$ cat src/rtl/bcd_multidigit_counter.sv
// N-digit synchronous BCD up/down counter with parallel load, freezable
// display register and per-digit 7-segment decode with leading-zero blanking.
module bcd_multidigit_counter #(
    parameter int unsigned N_DIGITS = 4,
    parameter bit          BLANK_LZ = 1'b1
) (
    input  logic                  clk,
    input  logic                  reset,
    input  logic                  en,
    input  logic                  up,
    input  logic                  load,
    input  logic [4*N_DIGITS-1:0] load_val,
    input  logic                  hold,
    output logic [4*N_DIGITS-1:0] count,
    output logic                  tc,
    output logic                  load_err,
    output logic [4*N_DIGITS-1:0] disp,
    output logic [7*N_DIGITS-1:0] seg
);

    localparam int unsigned CW = 4 * N_DIGITS;
    localparam int unsigned SW = 7 * N_DIGITS;

    logic [CW-1:0] count_q, count_d;
    logic [CW-1:0] disp_q, disp_d;
    logic          tc_q, tc_d;
    logic          lerr_q, lerr_d;
    logic          carry;
    logic [3:0]    dig;
    logic          lz;

    function automatic logic [6:0] seg_decode(input logic [3:0] d);
        logic [6:0] s;
        case (d)
            4'd0:    s = 7'b1111110;
            4'd1:    s = 7'b0110000;
            4'd2:    s = 7'b1101101;
            4'd3:    s = 7'b1111001;
            4'd4:    s = 7'b0110011;
            4'd5:    s = 7'b1011011;
            4'd6:    s = 7'b1011111;
            4'd7:    s = 7'b1110000;
            4'd8:    s = 7'b1111111;
            4'd9:    s = 7'b1111011;
            default: s = 7'b0000001;
        endcase
        return s;
    endfunction

    // Next-state: load beats count; carry/borrow ripples through all digits combinationally.
    always_comb begin
        count_d = count_q;
        tc_d    = 1'b0;
        lerr_d  = 1'b0;
        carry   = 1'b1;
        dig     = 4'd0;
        if (load) begin
            for (int i = 0; i < int'(N_DIGITS); i++) begin
                dig = load_val[4*i +: 4];
                if (dig > 4'd9) begin
                    lerr_d              = 1'b1;
                    count_d[4*i +: 4]   = 4'd0;
                end else begin
                    count_d[4*i +: 4]   = dig;
                end
            end
        end else if (en) begin
            for (int i = 0; i < int'(N_DIGITS); i++) begin
                dig = count_q[4*i +: 4];
                if (carry) begin
                    if (up) begin
                        if (dig >= 4'd9) begin
                            count_d[4*i +: 4] = 4'd0;
                        end else begin
                            count_d[4*i +: 4] = dig + 4'd1;
                            carry             = 1'b0;
                        end
                    end else begin
                        if (dig == 4'd0) begin
                            count_d[4*i +: 4] = 4'd9;
                        end else begin
                            count_d[4*i +: 4] = dig - 4'd1;
                            carry             = 1'b0;
                        end
                    end
                end
            end
            // A carry surviving past the top digit means the counter wrapped.
            tc_d = carry;
        end
        disp_d = hold ? disp_q : count_q;
    end

    always_ff @(posedge clk or negedge reset) begin
        if (!reset) begin
            count_q <= '0;
            disp_q  <= '0;
            tc_q    <= 1'b0;
            lerr_q  <= 1'b0;
        end else begin
            count_q <= count_d;
            disp_q  <= disp_d;
            tc_q    <= tc_d;
            lerr_q  <= lerr_d;
        end
    end

    // Segment decode from the display register, blanking zero digits above the highest non-zero one.
    always_comb begin
        seg = SW'(0);
        lz  = 1'b1;
        for (int i = int'(N_DIGITS) - 1; i >= 0; i--) begin
            lz = lz & (disp_q[4*i +: 4] == 4'd0);
            if (BLANK_LZ && (i > 0) && lz) begin
                seg[7*i +: 7] = 7'b0000000;
            end else begin
                seg[7*i +: 7] = seg_decode(disp_q[4*i +: 4]);
            end
        end
    end

    assign count    = count_q;
    assign disp     = disp_q;
    assign tc       = tc_q;
    assign load_err = lerr_q;

endmodule
$ cat config.mk
export PLATFORM = ihp-sg13g2
export DESIGN_NAME = bcd_multidigit_counter
export DESIGN_NICKNAME = d
export VERILOG_FILES = /design/src/rtl/bcd_multidigit_counter.sv
export SDC_FILE = /design/constraint.sdc
export NUM_CORES = 1
export LEC_CHECK = 0
export BUFFER_PORTS_ARGS = -buffer_cell sg13g2_buf_2
export CAP_MARGIN = 10
export CELL_PAD_IN_SITES_DETAIL_PLACEMENT = 1
export CELL_PAD_IN_SITES_GLOBAL_PLACEMENT = 1
export CORE_ASPECT_RATIO = 1.4
export CORE_UTILIZATION = 35
export DETAILED_ROUTE_END_ITERATION = 10
export GPL_TIMING_DRIVEN = 0
export PLACE_DENSITY_LB_ADDON = 0.2
export SLEW_MARGIN = 20
export SYNTH_ARGS = -nofsm -noshare
export SYNTH_HDL_FRONTEND = slang
export SYNTH_SLANG_ARGS = --single-unit
$ cat constraint.sdc
create_clock -name clk -period 1.7 [get_ports clk]
set_input_delay 0.085 -clock clk [delete_from_list [all_inputs] [get_ports clk]]
set_output_delay 0.085 -clock clk [all_outputs]
set_load 0.1 [all_outputs]
==> impl_metrics.env, run 1 <==
export IMPL_numCtsBuffers=9
export IMPL_die_w_um=136.5
export IMPL_place_gp_congestion=0.4794
export IMPL_critPathKind="reg -> out"
export IMPL_wl_per_cell_um=26.18
export IMPL_layout_drive_gt1_share=0.2421
export IMPL_cts_num_sinks=34
export IMPL_crit_top_cell="o21ai_1"
export IMPL_worst_slew_margin_rel=0.8856
export IMPL_cts_tree="done"
export IMPL_synth_area_per_cell_sq_um=13.57
export IMPL_dp_cells=492
export IMPL_cp_slowest_cell="or4_1"
export IMPL_clk_latency_ns=0.17
export IMPL_start_util=0.3580
export IMPL_final_common_cell="buf_2"
export IMPL_path_cells="buf_8 > buf_1 > or2_1 > or4_1 > nor2b_1 > o21ai_1 > o21ai_1 > buf_4"
export IMPL_finalWirelength_um=13300
export IMPL_antenna_found_initial=0
export IMPL_finalMaxSlewViolations=0
export IMPL_clockBufferDepth=2
export IMPL_place_area_sq_um=6129
export IMPL_start_kind="flop"
export IMPL_syn_area_sq_um=5048
export IMPL_synth_nets=394
export IMPL_grt_usage=0.07595
export IMPL_port_buffers=80
export IMPL_nWellTaps=0
export IMPL_core_sq_um=14100
export IMPL_ys_types=31
export IMPL_vias_per_cell=5.827
export IMPL_crit_path_end_kind="output port"
export IMPL_ctsHtreeMaxLevel=3
export IMPL_worstMarginPinSlew_ns=0.2869
export IMPL_drtIter0Drc=163
export IMPL_grt_pass1_vias=3062
export IMPL_die_h_um=177.1
export IMPL_syn2layout_area_growth_pct=27.10
export IMPL_holdBufCountCts=0
export IMPL_yosys_warnings=1
export IMPL_rows=37
export IMPL_n_antenna_cell=0
export IMPL_cts_root_buf="buf_8"
export IMPL_drc=0
export IMPL_grt_max_degree=9
export IMPL_final_cells=508
export IMPL_power_density_nw_per_um2=641.3
export IMPL_overflow=0
export IMPL_cp_max_fo=8
export IMPL_antenna_left=0
export IMPL_nets=526
export IMPL_setup_viol=0
export IMPL_tns_ns=0
export IMPL_critPathRequiredTime_ns=1.62
export IMPL_finalClockSkew_ns=0.004742
export IMPL_synthCells=372
export IMPL_clk_pin_slew_ns=0.03
export IMPL_status="complete, no violations"
export IMPL_p_leak_nw=463.3
export IMPL_ys_ff_latch=34
export IMPL_drv_fanout=0
export IMPL_hold_ws_ns=0.08767
export IMPL_io_pins=84
export IMPL_vdd_drop_max_mv=5.387
export IMPL_drt_pass1_iterations=4
export IMPL_arrival_ns=1.54
export IMPL_hold_class="in -> reg"
export IMPL_dp_hpwl_um=11110
export IMPL_die_area_sq_um=24170
export IMPL_timing_fmax_mhz=616.4
export IMPL_critPathMaxStageDelay_ns=0.25
export IMPL_drv_cap=0
export IMPL_min_period_ns=1.622
export IMPL_finalCritPeriodShare=0.9544
export IMPL_fin_area_sq_um=6416
export IMPL_rsz0062_at_grt="true"
export IMPL_via_count=2960
export IMPL_hold_viol_final=0
export IMPL_grt_pass1_wl_um=20660
export IMPL_synth_yosys_seq_area_share=0.3300
export IMPL_final_cell_mix="buf_2, o21ai_1, buf_1"
-- cell families (layout without fill, tap and decap cells) --
family	Yosys count	in the layout	synth area share
XOR/XNOR	9	9	0.02588
flip-flops	34	34	0.3300
buffers and inverters	52	188	0.08196
AND/OR/NAND/NOR	145	145	0.2649
multiplexers	21	21	0.08160
AO/OA/AOI/OAI	111	111	0.2156
-- critical path: cells and delay by family, from the launching register on --
family,cells,cell delay [ns]
buffers and inverters,3,0.38
AO/OA/AOI/OAI,2,0.30
flip-flops,1,0.19
AND/OR/NAND/NOR,3,0.49
-- routing by layer --
layer	vias to the layer above	routed length [um]	GRT usage
Metal1	1596	-	-
Metal4	0	283	0
Metal2	1320	7864	0.2096
Metal3	44	5150	0.1046
Metal5	-	0	0
-- cell type report --
class / instances / area [sq um]
fillers: 1070 / 7682
multi-input cells: 286 / 2968
flip-flops and latches: 34 / 1684
repair buffers: 121 / 1058
plain buffers: 36 / 373.8
clock buffers: 9 / 212.3
inverters: 16 / 87.09
clock inverters: 6 / 32.66
-- report_power, final --
part	total (mW)	internal [mW]	switching (mW)
clock	0.629	0.398	0.230
sequential	1.30	1.24	0.0634
combinational	2.18	0.544	1.64
-- repair_timing --
action | in CTS | in global routing
resized for setup | 0 | 4
endpoints found under the setup margin | 0 | 7
hold endpoints to repair | 0 | 0
setup buffers | 0 | 1
-- worst paths after layout --
kind                             start         to  slack (ns)  cells past startpoint
setup / recovery              disp[10]    seg[10]        0.08                      8
hold / removal             load_val[0]   count[0]        0.09                      3
setup reg to reg              count[5]  count[14]        0.23                      8
hold reg to reg              count[14]   disp[14]        0.36                      2
max in group asynchronous        reset   disp[10]        1.09                      3
min in group asynchronous        reset    disp[3]        0.23                      2
-- through the flow --
| step | setup slack, ns | power [mW] | utilization |
|---|---|---|---|
| 3_3_place_gp | 0.2183 | 3.409 | 0.4142 |
| 4_1_cts | 0.02688 | 4.127 | 0.4521 |
| 5_1_grt | -0.01900 | 4.305 | 0.4551 |
| 3_5_place_dp | 0.08952 | 3.491 | 0.4347 |
| 6_report | 0.07760 | 4.115 | 0.4551 |
| 2_1_floorplan | -0.09448 | 3.013 | - |
-- cells in the mapped netlist --
cell       n  area [sq um]
nor3_2     3         48.99
or4_1      3         43.55
nand4_1    3         32.66
buf_4      6         87.09
nor3_1     5         45.36
or2_1      7         63.50
nand3_1   15         136.1
inv_1     16         87.09
mux2_1    14         254.0
a21oi_1   19         172.4
nor4_1     1         10.89
a21o_1     7         88.91
nor2b_1   16         145.2
mux2_2     6         119.8
nand3b_1  10         127.0
a221oi_1   9         130.6
xor2_1     4         58.06
buf_1     26         188.7
mux4_1     1         38.10
xnor2_1    5         72.58
nand2b_1  10         90.72
buf_2      3         27.22
nor2_1    19         137.9
o21ai_1   72         653.2
a22oi_1    4         43.39
buf_8      1         23.59
nand2_1   34         246.8
or4_2      1         16.33
dfrbpq_1  34          1666
and3_1     8         101.6
and2_1    10         90.72
-- state kept, by name (all words and copies together) (netlist names) --
name and cells:
count 16, disp 16, load_err 1, tc 1
Note: power is estimated with default switching activity, not from simulation.
==> run 2: changes to the inputs <==
--- a/config.mk
+++ b/config.mk
@@ -7,8 +7,6 @@
 export LEC_CHECK = 0
 export BUFFER_PORTS_ARGS = -buffer_cell sg13g2_buf_2
 export CAP_MARGIN = 10
-export CELL_PAD_IN_SITES_DETAIL_PLACEMENT = 1
-export CELL_PAD_IN_SITES_GLOBAL_PLACEMENT = 1
 export CORE_ASPECT_RATIO = 1.4
 export CORE_UTILIZATION = 35
 export DETAILED_ROUTE_END_ITERATION = 10
==> impl_metrics.env, run 2 (synthesis results as in run 1) <==
export IMPL_nets=524
export IMPL_critPathKind="reg -> out"
export IMPL_crit_family="simple AND/OR/NAND/NOR gates"
export IMPL_layout_drive_gt1_share=0.2387
export IMPL_n_antenna_cell=0
export IMPL_hold_viol_final=0
export IMPL_port_buffers=80
export IMPL_startpoint="disp[9]"
export IMPL_antenna_found_initial=0
export IMPL_r2r_start="count[5]"
export IMPL_die_area_sq_um=24170
export IMPL_power_switching_share=0.4677
export IMPL_dp_slack_ns=0.1830
export IMPL_via_count=2995
export IMPL_vdd_drop_max_mv=8.457
export IMPL_p_seq_frac=0.316
export IMPL_grt_max_degree=9
export IMPL_reg2reg_slack_ns=0.17
export IMPL_finalCritPeriodShare=0.9033
export IMPL_grt_usage=0.06998
export IMPL_final_cells=507
export IMPL_reg2reg_depth=7
export IMPL_numCtsBuffers=9
export IMPL_timing_fmax_mhz=651.2
export IMPL_die_h_um=177.1
export IMPL_drv_cap=0
export IMPL_clk_pin_slew_ns=0.03
export IMPL_p_comb_frac=0.528
export IMPL_final_cell_mix="buf_2, o21ai_1, buf_1"
export IMPL_status="complete, no violations"
export IMPL_p_leak_nw=507.9
export IMPL_cts_num_sinks=34
export IMPL_regToRegEndpoint="count[13]"
export IMPL_vias_per_cell=5.907
export IMPL_ctsHtreeMaxLevel=3
export IMPL_crit_top_cell="o21ai_1"
export IMPL_arrival_ns=1.45
export IMPL_cts_tree="done"
export IMPL_p_int_mw=2.185
export IMPL_endpoint="seg[10]"
export IMPL_nWellTaps=0
export IMPL_drv_fanout=0
export IMPL_die_w_um=136.5
export IMPL_grt_pass1_vias=2967
export IMPL_hold_class="in -> reg"
export IMPL_power_density_nw_per_um2=642.4
export IMPL_critPathRequiredTime_ns=1.62
export IMPL_dp_hpwl_um=10240
export IMPL_finalClockSkew_ns=0.004396
export IMPL_drtIter0Drc=203
export IMPL_p_sw_mw=1.920
export IMPL_syn2layout_area_growth_pct=26.60
export IMPL_critPathMaxStageDelay_ns=0.24
export IMPL_worst_path_stages=8
export IMPL_start_kind="flop"
export IMPL_cp_slowest_cell="or4_1"
export IMPL_min_period_ns=1.536
export IMPL_rsz0062_at_grt="false"
export IMPL_wl_metal4_um=334
export IMPL_wl_metal2_um=7121
export IMPL_postCtsSetupRepairBufs=0
export IMPL_clkPwrFrac=0.156
export IMPL_final_common_cell="buf_2"
export IMPL_clk_latency_ns=0.17
export IMPL_place_gp_congestion=0.5081
export IMPL_total_power_mw=4.105
export IMPL_cts_root_buf="buf_8"
export IMPL_tns_ns=0
export IMPL_cp_max_fo=8
export IMPL_drt_pass1_iterations=4
export IMPL_start_util=0.3580
export IMPL_drc=0
export IMPL_worst_slew_margin_rel=0.8697
export IMPL_rows=37
export IMPL_finalWorstSetupSlack_ns=0.1643
export IMPL_finalWirelength_um=12250
export IMPL_path_cells="buf_8 > buf_1 > or2_1 > or4_1 > nor2b_1 > o21ai_1 > o21ai_1 > buf_4"
export IMPL_hold_ws_ns=0.08320
export IMPL_path_buf_inv=3
export IMPL_wl_per_cell_um=24.17
export IMPL_antenna_left=0
export IMPL_worstMarginPinSlew_ns=0.3267
export IMPL_io_pins=84
export IMPL_holdBufCountCts=0
export IMPL_n_fill_cell=914
export IMPL_overflow=0
export IMPL_crit_path_end_kind="output port"
export IMPL_dp_cells=491
export IMPL_setup_viol=0
export IMPL_finalMaxSlewViolations=0
export IMPL_core_sq_um=14100
export IMPL_grt_pass1_wl_um=19180
export IMPL_clockBufferDepth=2
export IMPL_metal3_wirelength_um=4797
run 2: changes by cell type in the layout (fill, tap and decap cells not counted):
cell,delta
buf_1,+1
buf_2,-1
buf_8,-1
run 2: final cells by class:
| class | count | area (sq um) | share of cell area |
|---|---|---|---|
| multi-input combinational | 286 | 2968 | 0.4645 |
| sequential | 34 | 1684 | 0.2635 |
| timing repair buffer | 119 | 1025 | 0.1604 |
| buffer | 36 | 373.8 | 0.05849 |
| clock buffer | 10 | 219.5 | 0.03436 |
| inverter | 16 | 87.09 | 0.01363 |
| clock inverter | 6 | 32.66 | 0.005111 |
run 2: worst min path at each step:
stage / from / endpoint / cells past startpoint
2_1_floorplan: reset / count[0] / 0
3_3_place_gp: load_val[0] / count[0] / 3
3_5_place_dp: load_val[0] / count[0] / 3
4_1_cts: load_val[0] / count[0] / 3
5_1_grt: load_val[12] / count[12] / 3
6_report: load_val[0] / count[0] / 3
run 2: layer usage:
layer / vias up / global-route usage / share of wire
Metal5: - / 0 / 0
Metal4: 0 / 0.001129 / 0.027
Metal3: 56 / 0.09540 / 0.39
Metal2: 1339 / 0.1932 / 0.58
Metal1: 1600 / - / -
run 2: tightest hold or removal path: cells and delay by family:
kind | cells | cell delay (ns)
buf+inv | 1 | 0.06
simple gates | 1 | 0.04
compound gates | 1 | 0.04
run 2: power groups by stage:
stage | sequential [mW] | combinational (mW) | clock, mW
final | 1.30 | 2.17 | 0.639
after global routing | 1.31 | 2.29 | 0.688
after CTS | 1.30 | 2.16 | 0.652
after detailed placement | 1.31 | 2.16 | 0
after global placement | 1.32 | 2.08 | 0
after floorplan | 1.70 | 1.32 | 0
run 2: metrics by stage:
stage	util	area, sq um
after floorplan	-	5113
after global placement	0.4142	5839
after detailed placement	0.4342	6122
after CTS	0.4521	6374
after global routing	0.4533	6390
final	0.4533	6390
run 2: what timing repair did:
item / in CTS / in global routing
endpoints found under the setup margin: 0 / 3
gates resized for setup: 0 / 3
endpoints found under the hold margin: 0 / 0
==> run 3: changes to the inputs <==
--- a/config.mk
+++ b/config.mk
@@ -9,9 +9,11 @@
 export CAP_MARGIN = 10
 export CORE_ASPECT_RATIO = 1.4
 export CORE_UTILIZATION = 35
+export CTS_CLUSTER_SIZE = 5
 export DETAILED_ROUTE_END_ITERATION = 10
 export GPL_TIMING_DRIVEN = 0
 export PLACE_DENSITY_LB_ADDON = 0.2
+export RECOVER_POWER = 100
 export SLEW_MARGIN = 20
 export SYNTH_ARGS = -nofsm -noshare
 export SYNTH_HDL_FRONTEND = slang
==> impl_metrics.env, run 3 (synthesis results as in run 1) <==
export IMPL_final_common_cell="buf_1"
export IMPL_clockBufferDepth=2
export IMPL_rows=37
export IMPL_dp_hpwl_um=10240
export IMPL_n_fill_cell=940
export IMPL_layout_drive_gt1_share=0.1164
export IMPL_start_util=0.3580
export IMPL_ctsHtreeMaxLevel=3
export IMPL_hold_class="in -> reg"
export IMPL_clk_pin_slew_ns=0.03
export IMPL_finalMaxSlewViolations=0
export IMPL_fin_area_sq_um=6263
export IMPL_final_cells=507
export IMPL_overflow=0
export IMPL_grt_pass1_vias=2967
export IMPL_grt_usage=0.06998
export IMPL_finalCritPeriodShare=0.9038
export IMPL_place_gp_congestion=0.5081
export IMPL_cts_num_sinks=34
export IMPL_n_antenna_cell=0
export IMPL_startpoint="count[5]"
export IMPL_core_sq_um=14100
export IMPL_worstHoldStart="load_val[0]"
export IMPL_cts_root_buf="buf_8"
export IMPL_vdd_drop_max_mv=10.10
export IMPL_die_w_um=136.5
export IMPL_antenna_found_initial=0
export IMPL_setup_viol=0
export IMPL_drv_cap=0
export IMPL_arrival_ns=1.59
export IMPL_syn2layout_area_growth_pct=24.08
export IMPL_clk_latency_ns=0.17
export IMPL_io_pins=84
export IMPL_hold_viol_final=0
export IMPL_wl_per_cell_um=23.98
export IMPL_drt_pass1_iterations=4
export IMPL_status="complete, no violations"
export IMPL_p_leak_nw=508.1
export IMPL_place_area_sq_um=6122
export IMPL_port_buffers=80
export IMPL_multi_input_area_sq_um=2968
export IMPL_postCtsSetupRepairBufs=0
export IMPL_power_density_nw_per_um2=644.4
export IMPL_seq_area_sq_um=1680
export IMPL_drv_fanout=0
export IMPL_cp_max_fo=8
export IMPL_min_period_ns=1.536
export IMPL_die_h_um=177.1
export IMPL_nets=524
export IMPL_numCtsBuffers=9
export IMPL_vias_per_cell=5.925
export IMPL_worst_slew_margin_rel=0.8238
export IMPL_crit_path_end_kind="flop"
export IMPL_critPathRequiredTime_ns=1.75
export IMPL_timing_fmax_mhz=650.8
export IMPL_finalClockSkew_ns=0.004140
export IMPL_start_kind="flop"
export IMPL_rsz0062_at_grt="false"
export IMPL_grt_pass1_wl_um=19180
export IMPL_worstMarginPinSlew_ns=0.4418
export IMPL_cts_tree="done"
export IMPL_finalWirelength_um=12160
export IMPL_grt_max_degree=9
export IMPL_total_power_mw=4.036
export IMPL_via_count=3004
export IMPL_critPathKind="reg -> reg"
export IMPL_drtIter0Drc=169
export IMPL_nWellTaps=0
export IMPL_final_cell_mix="buf_1, o21ai_1, nand2_1"
export IMPL_antenna_left=0
export IMPL_die_area_sq_um=24170
export IMPL_drc=0
export IMPL_dp_cells=491
export IMPL_r2r_start="count[5]"
## run 3: cell count changes in the layout (fill, tap and decap cells not counted)
cell | previous run | this run
buf_2 | 79 | 23
buf_1 | 64 | 123
buf_4 | 9 | 5
dfrbpq_2 | 10 | 8
dlygate4sd2_1 | 0 | 1
dfrbpq_1 | 24 | 26
## run 3: area by class of cell
class	instances	share of cell area
inverter	16	0.01390
sequential	34	0.2682
multi-input combinational	286	0.4739
clock inverter	6	0.005214
timing repair buffer	119	0.1475
clock buffer	10	0.03505
buffer	36	0.05620
## run 3: per-layer routing
layer,vias up,routed length (um),global-route usage
Metal5,-,0,0
Metal4,0,327,0.001129
Metal3,67,4777,0.09540
Metal2,1337,7053,0.1932
Metal1,1600,-,-
## run 3: final timing paths
check,to,slack (ns),depth (start not counted)
setup reg to reg,count[15],0.16,7
min in group asynchronous,disp[15],0.27,2
setup / recovery,count[15],0.16,7
hold / removal,count[0],0.08,3
hold reg to reg,disp[3],0.36,3
max in group asynchronous,count[5],0.86,4
## run 3: worst max-delay path: stages (launching register included)
cell	delay [ns]
dfrbpq_1	0.19
buf_8	0.08
buf_1	0.16
nor3_2	0.12
or4_2	0.27
a22oi_1	0.26
mux2_1	0.23
mux2_1	0.11
## run 3: what timing repair did
item | 4_1_cts | 5_1_grt
hold buffers | 0 | 0
endpoints found under the setup margin | 0 | 3
gates resized for setup | 0 | 3
endpoints found under the hold margin | 0 | 0
## run 3: per-stage QoR
stage	setup WS (ns)	hold slack (ns)	util	TNS [ns]
5_1_grt	0.02742	0.09139	0.4443	0
2_1_floorplan	-0.09448	0.1820	-	-0.09448
6_report	0.1635	0.08162	0.4443	0
3_3_place_gp	0.2736	0.2598	0.4142	0
3_5_place_dp	0.1830	0.2579	0.4342	0
4_1_cts	0.1225	0.07399	0.4521	0
## run 3: power breakdown
part,internal (mW),switching (mW),total [mW]
clock network,0.405,0.233,0.639
registers,1.24,0.0586,1.29
logic,0.481,1.62,2.10
total,2.12,1.91,4.04
